===== src/rtl/cdc_xfer_arbiter.sv =====
// Round-robin arbiter feeding four coalescing channel buffers into a single slow-domain req/ack handshake.
// Grant lands two cycles after ch_req; ack is seen three cycles after it rises; a timeout or an ack is followed by a fixed low gap.
module cdc_xfer_arbiter #(
  parameter int TIMEOUT_CYCLES = 1024,
  parameter int GAP_CYCLES     = 64
) (
  input  logic         clk_fast,
  input  logic         reset_n,
  input  logic [3:0]   ch_req,
  input  logic [127:0] ch_data,
  output logic [3:0]   ch_done,
  output logic [3:0]   ch_pending,
  output logic         xfer_req,
  output logic [31:0]  xfer_data,
  input  logic         xfer_ack_async,
  output logic         timeout_err,
  output logic [1:0]   err_ch
);

  localparam int MAXC = (TIMEOUT_CYCLES > GAP_CYCLES) ? TIMEOUT_CYCLES : GAP_CYCLES;
  localparam int CW   = $clog2(MAXC + 1);
  localparam logic [CW-1:0] TO_LAST  = CW'(TIMEOUT_CYCLES - 1);
  localparam logic [CW-1:0] GAP_LAST = CW'(GAP_CYCLES - 1);

  typedef enum logic [1:0] {IDLE, REQ, GAP} state_t;

  state_t        state, state_nxt;
  logic [CW-1:0] cnt;
  logic [31:0]   buffer [4];
  logic [3:0]    pending;
  logic          sync1, sync2, sync3;
  logic          ack_rise;
  logic [1:0]    rr_ptr, rr_idx, grant_ch, cur_ch;
  logic          grant_vld;
  logic          do_grant, do_ack, do_tout;

  assign ch_pending = pending;

  // sync1/sync2 resolve metastability; sync3 turns the level into a single-cycle rise.
  always_ff @(posedge clk_fast or negedge reset_n) begin
    if (!reset_n) begin
      sync1 <= 1'b0;
      sync2 <= 1'b0;
      sync3 <= 1'b0;
    end else begin
      sync1 <= xfer_ack_async;
      sync2 <= sync1;
      sync3 <= sync2;
    end
  end

  assign ack_rise = sync2 & ~sync3;

  // Scan from the highest offset down so the nearest pending channel after rr_ptr wins.
  always_comb begin
    grant_vld = 1'b0;
    grant_ch  = rr_ptr;
    rr_idx    = rr_ptr;
    for (int j = 3; j >= 0; j--) begin
      rr_idx = rr_ptr + 2'(j);
      if (pending[rr_idx]) begin
        grant_vld = 1'b1;
        grant_ch  = rr_idx;
      end
    end
  end

  always_ff @(posedge clk_fast or negedge reset_n) begin
    if (!reset_n) begin
      state <= IDLE;
      cnt   <= '0;
    end else begin
      state <= state_nxt;
      if (state_nxt != state)
        cnt <= '0;
      else if (state != IDLE)
        cnt <= cnt + CW'(1);
    end
  end

  always_comb begin
    state_nxt = state;
    case (state)
      IDLE:    if (grant_vld) state_nxt = REQ;
      REQ:     if (ack_rise || cnt == TO_LAST) state_nxt = GAP;
      GAP:     if (cnt == GAP_LAST) state_nxt = IDLE;
      default: state_nxt = IDLE;
    endcase
  end

  always_comb begin
    do_grant = 1'b0;
    do_ack   = 1'b0;
    do_tout  = 1'b0;
    case (state)
      IDLE: do_grant = grant_vld;
      REQ: begin
        do_ack  = ack_rise;
        do_tout = !ack_rise && (cnt == TO_LAST);
      end
      default: ;
    endcase
  end

  always_ff @(posedge clk_fast or negedge reset_n) begin
    if (!reset_n) begin
      for (int i = 0; i < 4; i++) buffer[i] <= '0;
    end else begin
      for (int i = 0; i < 4; i++)
        if (ch_req[i]) buffer[i] <= ch_data[32*i +: 32];
    end
  end

  // A new ch_req always re-arms pending, even for the channel being granted this edge.
  always_ff @(posedge clk_fast or negedge reset_n) begin
    if (!reset_n) begin
      pending     <= '0;
      xfer_req    <= 1'b0;
      xfer_data   <= '0;
      cur_ch      <= '0;
      rr_ptr      <= '0;
      ch_done     <= '0;
      timeout_err <= 1'b0;
      err_ch      <= '0;
    end else begin
      pending     <= (pending & ~(do_grant ? (4'b0001 << grant_ch) : 4'b0000)) | ch_req;
      ch_done     <= do_ack ? (4'b0001 << cur_ch) : 4'b0000;
      timeout_err <= do_tout;
      if (do_tout) err_ch <= cur_ch;
      if (do_grant) begin
        xfer_req  <= 1'b1;
        xfer_data <= buffer[grant_ch];
        cur_ch    <= grant_ch;
        rr_ptr    <= grant_ch + 2'd1;
      end else if (do_ack || do_tout) begin
        xfer_req  <= 1'b0;
      end
    end
  end

endmodule


===== config.mk =====
export PLATFORM = ihp-sg13g2
export DESIGN_NAME = cdc_xfer_arbiter
export DESIGN_NICKNAME = d
export VERILOG_FILES = /design/src/rtl/cdc_xfer_arbiter.sv
export SDC_FILE = /design/constraint.sdc
export NUM_CORES = 1
export LEC_CHECK = 0
export BUFFER_PORTS_ARGS = -buffer_cell sg13g2_buf_2
export CAP_MARGIN = 20
export CORE_MARGIN = 22
export CORE_UTILIZATION = 45
export CTS_CLUSTER_DIAMETER = 50
export DETAILED_ROUTE_END_ITERATION = 8
export MAX_ROUTING_LAYER = Metal4
export PLACE_DENSITY_LB_ADDON = 0.12
export SYNTH_ARGS = -nofsm -noshare
export SYNTH_HDL_FRONTEND = slang
export SYNTH_SLANG_ARGS = --single-unit
export TNS_END_PERCENT = 50

===== constraint.sdc =====
create_clock -name clk_fast -period 1.5 [get_ports clk_fast]
set_input_delay 0 -clock clk_fast [delete_from_list [all_inputs] [get_ports clk_fast]]
set_output_delay 0 -clock clk_fast [all_outputs]
set_load 0.05 [all_outputs]

Yosys cells after proc, flatten, opt, wreduce, memory -nomap -nowiden
Index checks and enable logic that the tools add are counted.
W data, S select, Z words.
{ "totals": {"register_bits": 192, "latchBits": 0, "mem_bits_rw": 0, "mem_bits_ro": 0, "inputBits": 135, "out_inout_bits": 44, "elab_cells": 80, "n_memories": 0} }
{ "classes": {"add_sub_neg": 5, "n_mul": 0, "div_mod_pow": 0, "n_lt_le_gt_ge": 5, "n_eq_ne": 5, "shift": 2, "muxes": 32, "n_bitwise": 6, "n_reduce_logical": 8} }
{ "ops": {"columns": ["operator", "n"], "rows": [
  ["$bmux W32 S2", 1],
  ["$mux W32", 2],
  ["$mux W11", 2],
  ["$mux W2", 7],
  ["$mux W1", 13],
  ["$lt A2 B3 Y1 const B", 4],
  ["$add A11 B1 Y11 const B", 1],
  ["$eq A11 B10 Y1 const B", 1],
  ["$eq A11 B6 Y1 const B", 1],
  ["$bmux W1 S2", 4],
  ["$mux W4", 2],
  ["$shl A1 B2 Y4 const A", 2],
  ["$pmux W2 S3", 1],
  ["$reduce_bool A2 Y1", 3],
  ["$add A2 B1 Y2 const B", 2],
  ["$add A2 B2 Y2 const B", 2],
  ["$and A4 B4 Y4", 1],
  ["$not A4 Y4", 1],
  ["$or A4 B4 Y4", 1],
  ["$ge A3 B3 Y1 const B", 1],
  ["$not A2 Y3", 1],
  ["$eq A2 B1 Y1 const B", 1],
  ["$eq A2 B2 Y1 const B", 1],
  ["$logic_not A2 Y1", 1],
  ["6 further kinds", 7]
]} }

Logic depth before layout (Yosys ltp)
Gate-level depths: netlist of run 1.
{ "depth": {"ltp_word": 12, "depth_mapped": 9, "mapped_depth_nobuf": 6} }

Worst setup path after synthesis of run 1
OpenSTA, ideal clock, no wires.
{ "synth_timing": {"path_kind": "register to register", "start": "register pending[3], in the netlist ch_pending[3]", "end": "register xfer_data[20]", "setup_time_ps": 127, "arrival_time_ps": 1200, "required_time_ps": 1373, "setup_slack_ps": 172, "stages_incl_launch_ff": 10, "synth_period_minus_slack_ps": 1328, "path_cell_list": "dfrbpq_1 > buf_4 > nor3_1 > a21o_1 > o21ai_1 > buf_4 > buf_8 > mux2_1 > nand2_1 > a22oi_1"} }
{ "synth_via": {"elab_chain_cells": 10, "elab_cells_between_ends": 21, "cone_classes": "mux (20); bitwise (1)"} }
{ "synth_lines": {"columns": ["element", "line", "rtl"], "rows": [
  ["start: declaration", "30", "logic [3:0] pending;"],
  ["start signal: assignment", "126", "pending <= (pending & ~(do_grant ? (4'b0001 << grant_ch) : 4'b0000)) | ch_req;"],
  ["$bmux W1 S2", "61", "if (pending[rr_idx]) begin"],
  ["$mux W1 (not written as such)", "61", null],
  ["$mux W2 (4 in a row)", "61", null],
  ["$not A2 Y3 (not written as such)", "132", "xfer_data <= buffer[grant_ch];"],
  ["$bmux W32 S2", "132", null],
  ["$mux W32 (not written as such) (2 in a row)", "132", null],
  ["end signal: assignment", "132", null],
  ["end: declaration", "14", "output logic [31:0] xfer_data,"]
]} }
Several ways; a longest one is shown, not always the timed one. The select of a mux whose other input is x is not followed.
A chain may end at the register's enable or synchronous reset.

Worst setup path after layout of run 1
{ "layout_timing": {"start": "register pending[2], in the netlist ch_pending[2]", "end": "register xfer_data[21]"} }
Same word-level chain as after synthesis.

==> results of run 1 <==
-- area by class of cell --
type	instances	area, um^2
fillers	1550	12400
flip-flops and latches	192	9410
multi-input cells	378	5130
repair buffers	425	4780
clock buffers	49	1500
inverters	42	232
-- metrics by stage --
step	instances	instance area [um^2]	hold WS, ps	util, %	total power, mW
2_1_floorplan	660	15300	32.2	-	11.9
4_1_cts	1084	21000	53.0	62.9	18.2
3_3_place_gp	894	17200	94.3	51.5	13.2
5_1_grt	1086	21100	57.9	63.0	18.9
6_report	1086	21100	62.5	63.0	18.2
3_5_place_dp	894	17200	94.1	51.5	13.3
-- where the power goes --
group          switching, mW  internal, mW  total (mW)
Sequential             0.427          8.09        8.52
Combinational           2.88          2.09        4.96
Clock                   1.54          3.16        4.71
Total                   4.85          13.3        18.2
-- flip-flops by register name (all words and copies together) (netlist names), 2 cells and up --
register    flops
rr_ptr          2
buffer        128
xfer_data      32
cnt            11
cur_ch          2
ch_pending      4
state           2
err_ch          2
ch_done         4
-- cell usage after synthesis (all sizes together) --
cell type | instances | area (um^2)
nor4 | 4 | 54.4
xnor2 | 4 | 58.1
inv | 42 | 232
xor2 | 7 | 102
and2 | 1 | 9.07
buf | 48 | 577
a21o | 5 | 63.5
nand3 | 4 | 36.3
or2 | 2 | 18.1
nand2 | 43 | 312
nand3b | 1 | 12.7
nor2 | 20 | 145
a22oi | 33 | 358
nand2b | 14 | 127
a21oi | 8 | 78.0
nand4 | 4 | 43.5
dfrbpq | 192 | 9410
nor2b | 6 | 58.1
a221oi | 33 | 479
nor3 | 8 | 79.8
o21ai | 21 | 191
mux2 | 160 | 2900
-- metal layers --
layer / global-route usage (%) / part of all wire (%) / vias up
Metal1: - / - / 3347
Metal2: 22.3 / 53 / 3060
Metal3: 14.5 / 46 / 102
Metal4: 0.0764 / 1.7 / 0
Metal5: - / 0 / -
-- timing repair --
item | in CTS | in global routing
hold buffers | 141 | 0
hold endpoints to repair | 134 | 0
gates resized for setup | 0 | 6
setup buffers | 0 | 2
endpoints found under the setup margin | 0 | 21
-- how the worst min path moves through the flow --
stage,end,slack (ps),cells past startpoint
floorplan,sync1,30,0
global placement,sync1,90,1
detailed placement,sync1,90,1
CTS,buffer[64],50,3
global route,buffer[116],60,3
finish,buffer[65],60,3
-- critical path, stage by stage (launching register included) --
cell      delay [ps]
dfrbpq_1         250
nor2b_1          200
o21ai_1           90
o21ai_1           90
buf_2            190
buf_2            170
mux2_1           190
nand2b_1          50
a22oi_1           50
-- kinds of logic after synthesis --
| group | after synthesis | share of synthesized area (%) |
|---|---|---|
| and+or+nand+nor | 107 | 5.84 |
| DFF | 192 | 61.3 |
| xor gates and xnor gates | 11 | 1.04 |
| AOI/OAI and AO/OA | 100 | 7.62 |
| buffers and inverters | 90 | 5.27 |
| muxes | 160 | 18.9 |
==> results.tsv, run 1 <==
metric	value	unit
fin nets	1223	
first-pass GRT wire length	53.1	mm
gr usage total	12.5	%
share of layout cells above drive strength 1	24.1	%
routed vias/inst	5.99	
Worst Skew	4.34	ps
CTS tree	built	
initial cell density of the core	45.9	%
max-fanout violation count	1	
Fin Setup TNS	0	ps
Synthesis Warnings	1	
Core Rows	48	
total CTS buffers	49	
static leakage	973	nW
hold_sp	ch_req[1]	
vias in the first global route	7239	
initial antenna violation count	0	
Clock Tree Root	buf_8	
DIE HEIGHT	229	um
crit-path max FO	7	
reg2reg end	xfer_data[21]	
# Taps	0	
GRT overflow	0	
worst reg2reg setup slack	100	ps
area delta synth->final	37.2	%
Slew HR	83.1	%
Peak Freq	714	MHz
Syn Inst Count	660	
Max IR drop VDD	15500	uV
input/output buffers	178	
Worst Setup EP	xfer_data[21]	
Tcrit/Tclk final	93.4	%
via count	6509	
Routed Metal4 length	600	um
Metal2 wire length	18.3	mm
worst reg2reg startpoint	ch_pending[2]	
Final Setup Violations	0	
count of final hold-check violations	0	
Slew Limit Fails	0	
clock tree buffer depth	3	
Antenna Nets Post-Route	0	
Power Density	864	nW/um^2
worst skew pair latency	370	ps
violated checks	max-fanout violations	
gp weighted congestion	0.698	
post-DR wirelength/cell	32.1	um
WS Path Type	flop to flop	
Total Wirelength	34.9	mm
ANT cells	0	
most frequent cells in the layout	199 x buf_2, 192 x dfrbpq_1, 160 x mux2_1, 141 x dlygate4sd3_1, 78 x buf_1	
unrepaired setup endpoints after global routing	false	
Seq cells post-synth	192	
Crit. End Element	flop	
Hold WC Path Type	input pin to flop	
Top Ports	179	
Netlist cell types	30	
Tmin final	1400	ps
Metal3 WL	15.9	mm
Reg2Reg Depth	8	
crit path launch	ch_pending[2]	
initial drt markers	235	
Worst Path Required	1740	ps
pre-CTS setup slack	38.7	ps
status	complete, but fails checks	
clk sinks	192	
largest net degree at the start of global routing	17	
Reg clk slew, reported paths	30	ps
Post-DP HPWL	26.2	mm
crit start category	flop	
Die W	229	um
Worst EP arrival	1640	ps
Remaining DRCs	0	
Max-cap violations	0	
htree depth	5	
Synth Net Count	795	
Die ar.	52300	um^2
Slew @ Worst Pin	423	ps
most common cell after layout, fill and taps aside	buf_2	
worst setup margin	99.6	ps
Core Area	33400	um^2
Pre-antenna DRT Iters	4	
mapped cell area	15300	um^2
register area share after synthesis	61.3	%
Syn Area/Cell	23.2	um^2
No activity file was read; power rests on OpenSTA's default activity.
==> inputs of run 2 (changes only) <==
==> constraint.sdc (replaced) <==
create_clock -name clk_fast -period 1.3 [get_ports clk_fast]
set_input_delay 0 -clock clk_fast [delete_from_list [all_inputs] [get_ports clk_fast]]
set_output_delay 0 -clock clk_fast [all_outputs]
set_load 0.05 [all_outputs]
==> results.tsv, run 2 (synthesized netlist as in run 1, its figures left out) <==
metric	value	unit	change
status	complete, but fails checks		
violated checks	max-fanout violations		
Crit. End Element	flop		
initial cell density of the core	45.9	%	unchanged
GRT Metal3 Usage	15.0	%	+0.49 points
ANT cells	0		unchanged
htree depth	5		unchanged
fin nets	1258		+2.9%
Max IR drop VDD	14000	uV	-9.9%
most used routing layer	Metal2		
unrepaired setup endpoints after global routing	true		
Antenna Nets Post-Route	0		unchanged
first-pass GRT wire length	53.9	mm	+1.6%
initial antenna violation count	0		unchanged
most common cell after layout, fill and taps aside	buf_2		
clock tree buffer depth	3		unchanged
Total Wirelength	35.9	mm	+3.0%
gr usage total	12.7	%	+0.19 points
worst skew pair latency	370	ps	about the same
initial drt markers	280		+19%
# Taps	0		unchanged
Tmin final	1250	ps	-150 ps
crit-path max FO	7		unchanged
Slew HR	87.3	%	+4.2 points
Core Area	33400	um^2	unchanged
Biggest register	buffer		
GRT overflow	0		unchanged
Final Setup Violations	0		unchanged
Storage cell area	9420	um^2	+0.12%
Worst EP arrival	1490	ps	-150 ps
number of fill cells	1511		-2.5%
Metal4 Use GR	0.119	%	+0.042 points
Peak Freq	800	MHz	+12%
Die ar.	52300	um^2	unchanged
Power Density	1010	nW/um^2	+17%
Hold WC Path Type	input pin to flop		
Worst Path Required	1540	ps	-200 ps
Min Hold Slack	95.9	ps	+33.5 ps
Die W	229	um	unchanged
routed vias/inst	6.00		about the same
Fin Setup TNS	0	ps	unchanged
Core Rows	48		unchanged
multi-input logic area	5180	um^2	+0.88%
static leakage	946	nW	-2.8%
Clock Tree Root	buf_8		
vias in the first global route	7458		+3.0%
biggest regs	buffer x128, xfer_data x32, cnt x11		
Remaining DRCs	0		unchanged
post-DR wirelength/cell	32.0	um	-0.31%
total CTS buffers	49		unchanged
max reg flops	128		unchanged
largest net degree at the start of global routing	17		unchanged
Top Ports	179		unchanged
share of layout cells above drive strength 1	27.3	%	+3.1 points
WS Path Type	flop to flop		
Reg clk slew, reported paths	30	ps	about the same
DIE HEIGHT	229	um	unchanged
Slew @ Worst Pin	318	ps	-105 ps
gp weighted congestion	0.701		+0.37%
most frequent cells in the layout	207 x buf_2, 186 x dfrbpq_1, 160 x mux2_1, 144 x dlygate4sd3_1, 82 x buf_1		
Metal2 usage	22.3	%	-0.059 points
CTS tree	built		
max-fanout violation count	1		unchanged
via count	6727		+3.3%
Max-cap violations	0		unchanged
Tcrit/Tclk final	96.2	%	+2.8 points
crit start category	flop		
input/output buffers	178		unchanged
Pre-antenna DRT Iters	4		unchanged
area delta synth->final	41.4	%	
Post-DP HPWL	26.3	mm	+0.36%
final core occ	64.9	%	+1.9 points
Worst Skew	4.32	ps	-0.0211 ps
count of final hold-check violations	0		unchanged
Slew Limit Fails	0		unchanged
clk sinks	192		unchanged
[run 2: worst paths after layout]
path	start	end	slack [ps]	cells after the start
worst min register to register	sync1	sync2	200	0
worst max-delay path	rr_ptr[1]	xfer_data[22]	50	8
min in group asynchronous	reset_n	buffer[64]	260	2
worst min-delay path	xfer_ack_async	sync1	100	2
worst max register to register	rr_ptr[1]	xfer_data[22]	50	8
max in group asynchronous	reset_n	buffer[21]	500	5
[run 2: per-layer routing]
metal	vias up	routed length, um	share of wire (%)
Metal1	3434	-	-
Metal2	3159	18700	52
Metal3	134	16300	45
Metal4	0	897	2.5
Metal5	-	0	0
[run 2: stage by stage]
stage	total power, mW	std cells	instance area (um^2)	worst slack [ps]
detailed placement	15.7	908	17500	-48.1
CTS	21.5	1103	21400	6.57
finish	21.9	1122	21700	49.5
global route	22.7	1122	21700	-56.0
floorplan	13.8	660	15300	14.4
global placement	15.6	908	17500	25.0
[run 2: timing repair]
action | 4_1_cts | 5_1_grt
resized for setup | 4 | 28
endpoints found under the setup margin | 18 | 40
pin swaps | 2 | 16
setup buffers | 1 | 19
endpoints found under the hold margin | 135 | 0
hold buffers | 144 | 0
[run 2: critical path, stage by stage, from the launching register on]
cell      delay (ps)
dfrbpq_2         220
buf_8             90
o21ai_1           70
a221oi_1         140
o21ai_1          140
buf_8            120
buf_8             70
a221oi_1         180
a22oi_1           90
[run 2: cell type report]
cell class              count  area share, %
clock buffers              50           6.97
inverters                  42           1.08
multi-input cells         378           23.9
flip-flops and latches    192           43.4
repair buffers            460           24.7
[run 2: power by group]
part	switching [mW]	internal (mW)
logic	3.56	3.03
clock network	1.79	3.66
registers	0.463	9.35
total	5.82	16.0
==> inputs of run 3 (changes only) <==
--- a/config.mk
+++ b/config.mk
@@ -13,6 +13,7 @@
 export DETAILED_ROUTE_END_ITERATION = 8
 export MAX_ROUTING_LAYER = Metal4
 export PLACE_DENSITY_LB_ADDON = 0.12
+export RECOVER_POWER = 25
 export SYNTH_ARGS = -nofsm -noshare
 export SYNTH_HDL_FRONTEND = slang
 export SYNTH_SLANG_ARGS = --single-unit
==> results.tsv, run 3 (synthesized netlist as in run 1, its figures left out) <==
metric	value	unit	change
status	complete, but fails checks		
violated checks	max-fanout violations		
Peak Freq	789	MHz	-1.3%
Slew @ Worst Pin	321	ps	+2.55 ps
routed vias/inst	6.01		+0.25%
crit start category	flop		
Pre-antenna DRT Iters	4		unchanged
# Taps	0		unchanged
Reg clk slew, reported paths	30	ps	about the same
Die W	229	um	unchanged
largest net degree at the start of global routing	17		unchanged
max reg flops	128		unchanged
worst skew pair latency	370	ps	about the same
gr usage total	12.7	%	unchanged
ANT cells	0		unchanged
gp weighted congestion	0.701		unchanged
most used routing layer	Metal2		
max-fanout violation count	1		unchanged
htree depth	5		unchanged
CTS tree	built		
input/output buffers	178		unchanged
Worst Path Buf+Inv	3		unchanged
first-pass GRT wire length	53.9	mm	unchanged
clk sinks	192		unchanged
area delta synth->final	41.1	%	
Final Setup Violations	0		unchanged
biggest regs	buffer x128, xfer_data x32, cnt x11		
Worst EP arrival	1510	ps	+20 ps
Crit. End Element	flop		
Power Density	1010	nW/um^2	+0.21%
post-DR wirelength/cell	32.0	um	about the same
fin nets	1258		unchanged
GRT Metal3 Usage	15.0	%	unchanged
static leakage	946	nW	about the same
Slew Limit Fails	0		unchanged
count of final hold-check violations	0		unchanged
Metal4 Use GR	0.119	%	unchanged
peak per-stage delay on the critical path	210	ps	about the same
Max IR drop VDD	14000	uV	about the same
Slew HR	87.2	%	-0.10 points
DIE HEIGHT	229	um	unchanged
WS Path Type	flop to flop		
critical-path cell list	buf_2, a21o_1, o21ai_1, buf_2, buf_8, mux2_1, nand2_1, a22oi_1		
Antenna Nets Post-Route	0		unchanged
Metal2 usage	22.3	%	unchanged
crit-path most repeated cell	buf_2		
most frequent cells in the layout	199 x buf_2, 186 x dfrbpq_1, 160 x mux2_1, 144 x dlygate4sd3_1, 94 x buf_1		
share of layout cells above drive strength 1	26.2	%	-1.1 points
Die ar.	52300	um^2	unchanged
via count	6744		+0.25%
Worst Path Required	1540	ps	about the same
Remaining DRCs	0		unchanged
initial drt markers	237		-15%
number of fill cells	1522		+0.73%
Tcrit/Tclk final	97.5	%	+1.3 points
total CTS buffers	49		unchanged
Core Area	33400	um^2	unchanged
Clock Tree Root	buf_8		
Crit path max-delay family	buffers and inverters		
initial antenna violation count	0		unchanged
vias in the first global route	7458		unchanged
Tmin final	1270	ps	+17.0 ps
Post-DP HPWL	26.3	mm	unchanged
most common cell after layout, fill and taps aside	buf_2		
crit-path max FO	8		+1
Power, Total	21.9	mW	about the same
Total Wirelength	35.9	mm	about the same
Biggest register	buffer		
Top Ports	179		unchanged
Max-cap violations	0		unchanged
GRT overflow	0		unchanged
unrepaired setup endpoints after global routing	true		
clock tree buffer depth	3		unchanged
Placed Area	17500	um^2	unchanged
Core Rows	48		unchanged
Worst Skew	4.60	ps	+0.275 ps
initial cell density of the core	45.9	%	unchanged
worst reg2reg setup slack	30	ps	-20 ps
design area	21600	um^2	-0.24%
CP max-delay cell	dfrbpq_2		
Hold WC Path Type	input pin to flop		
==> run 3: cell types whose count changed in the layout (fill, tap and decap cells not counted) <==
cell   before  now
buf_1      82   94
buf_4      13   10
buf_2     207  199
buf_8      48   47
==> run 3: area by class of cell <==
class / count / area, um^2 / area share (%)
repair buffers: 460 / 5310 / 24.5
clock buffers: 50 / 1510 / 6.98
multi-input cells: 378 / 5180 / 23.9
inverters: 42 / 234 / 1.08
flip-flops and latches: 192 / 9420 / 43.5
==> run 3: per-layer routing <==
metal	part of all wire (%)	wire length [um]
Metal2	52	18600
Metal3	45	16300
Metal4	2.6	931
Metal5	0	0
==> run 3: final timing paths <==
check | startpoint | endpoint | cells after the start
setup / recovery | rr_ptr[1] | xfer_data[1] | 8
max in group asynchronous | reset_n | buffer[21] | 5
min in group asynchronous | reset_n | buffer[64] | 2
setup reg to reg | rr_ptr[1] | xfer_data[1] | 8
hold reg to reg | sync1 | sync2 | 0
hold / removal | xfer_ack_async | sync1 | 2
==> run 3: metrics by stage <==
stage / hold slack (ps) / util [%] / worst slack (ps) / std cells / TNS, ps
after floorplan: 32.2 / - / 14.4 / 660 / 0
after global placement: 93.5 / 52.4 / 25.0 / 908 / 0
after detailed placement: 94.8 / 52.4 / -48.1 / 908 / -297
after CTS: 78.9 / 64.0 / 6.57 / 1103 / 0
after global routing: 61.4 / 64.7 / -56.0 / 1122 / -503
final: 95.8 / 64.7 / 32.4 / 1122 / 0
==> run 3: worst reg2reg max path, stage delays in order (launching register included) <==
cell      delay, ps
dfrbpq_2        210
buf_2           100
a21o_1          120
o21ai_1         170
buf_2           160
buf_8           110
mux2_1          170
nand2_1          50
a22oi_1          50
==> run 3: what timing repair did <==
| action | 4_1_cts | 5_1_grt |
|---|---|---|
| hold buffers | 144 | 0 |
| setup endpoints to repair | 18 | 40 |
| pin swaps | 2 | 16 |
| setup buffers | 1 | 19 |
| gates resized for setup | 4 | 28 |
| endpoints found under the hold margin | 135 | 0 |
==> run 3: report_power, final <==
group          switching [mW]  internal (mW)
clock                    1.79           3.66
combinational            3.56           3.02
sequential              0.465           9.35
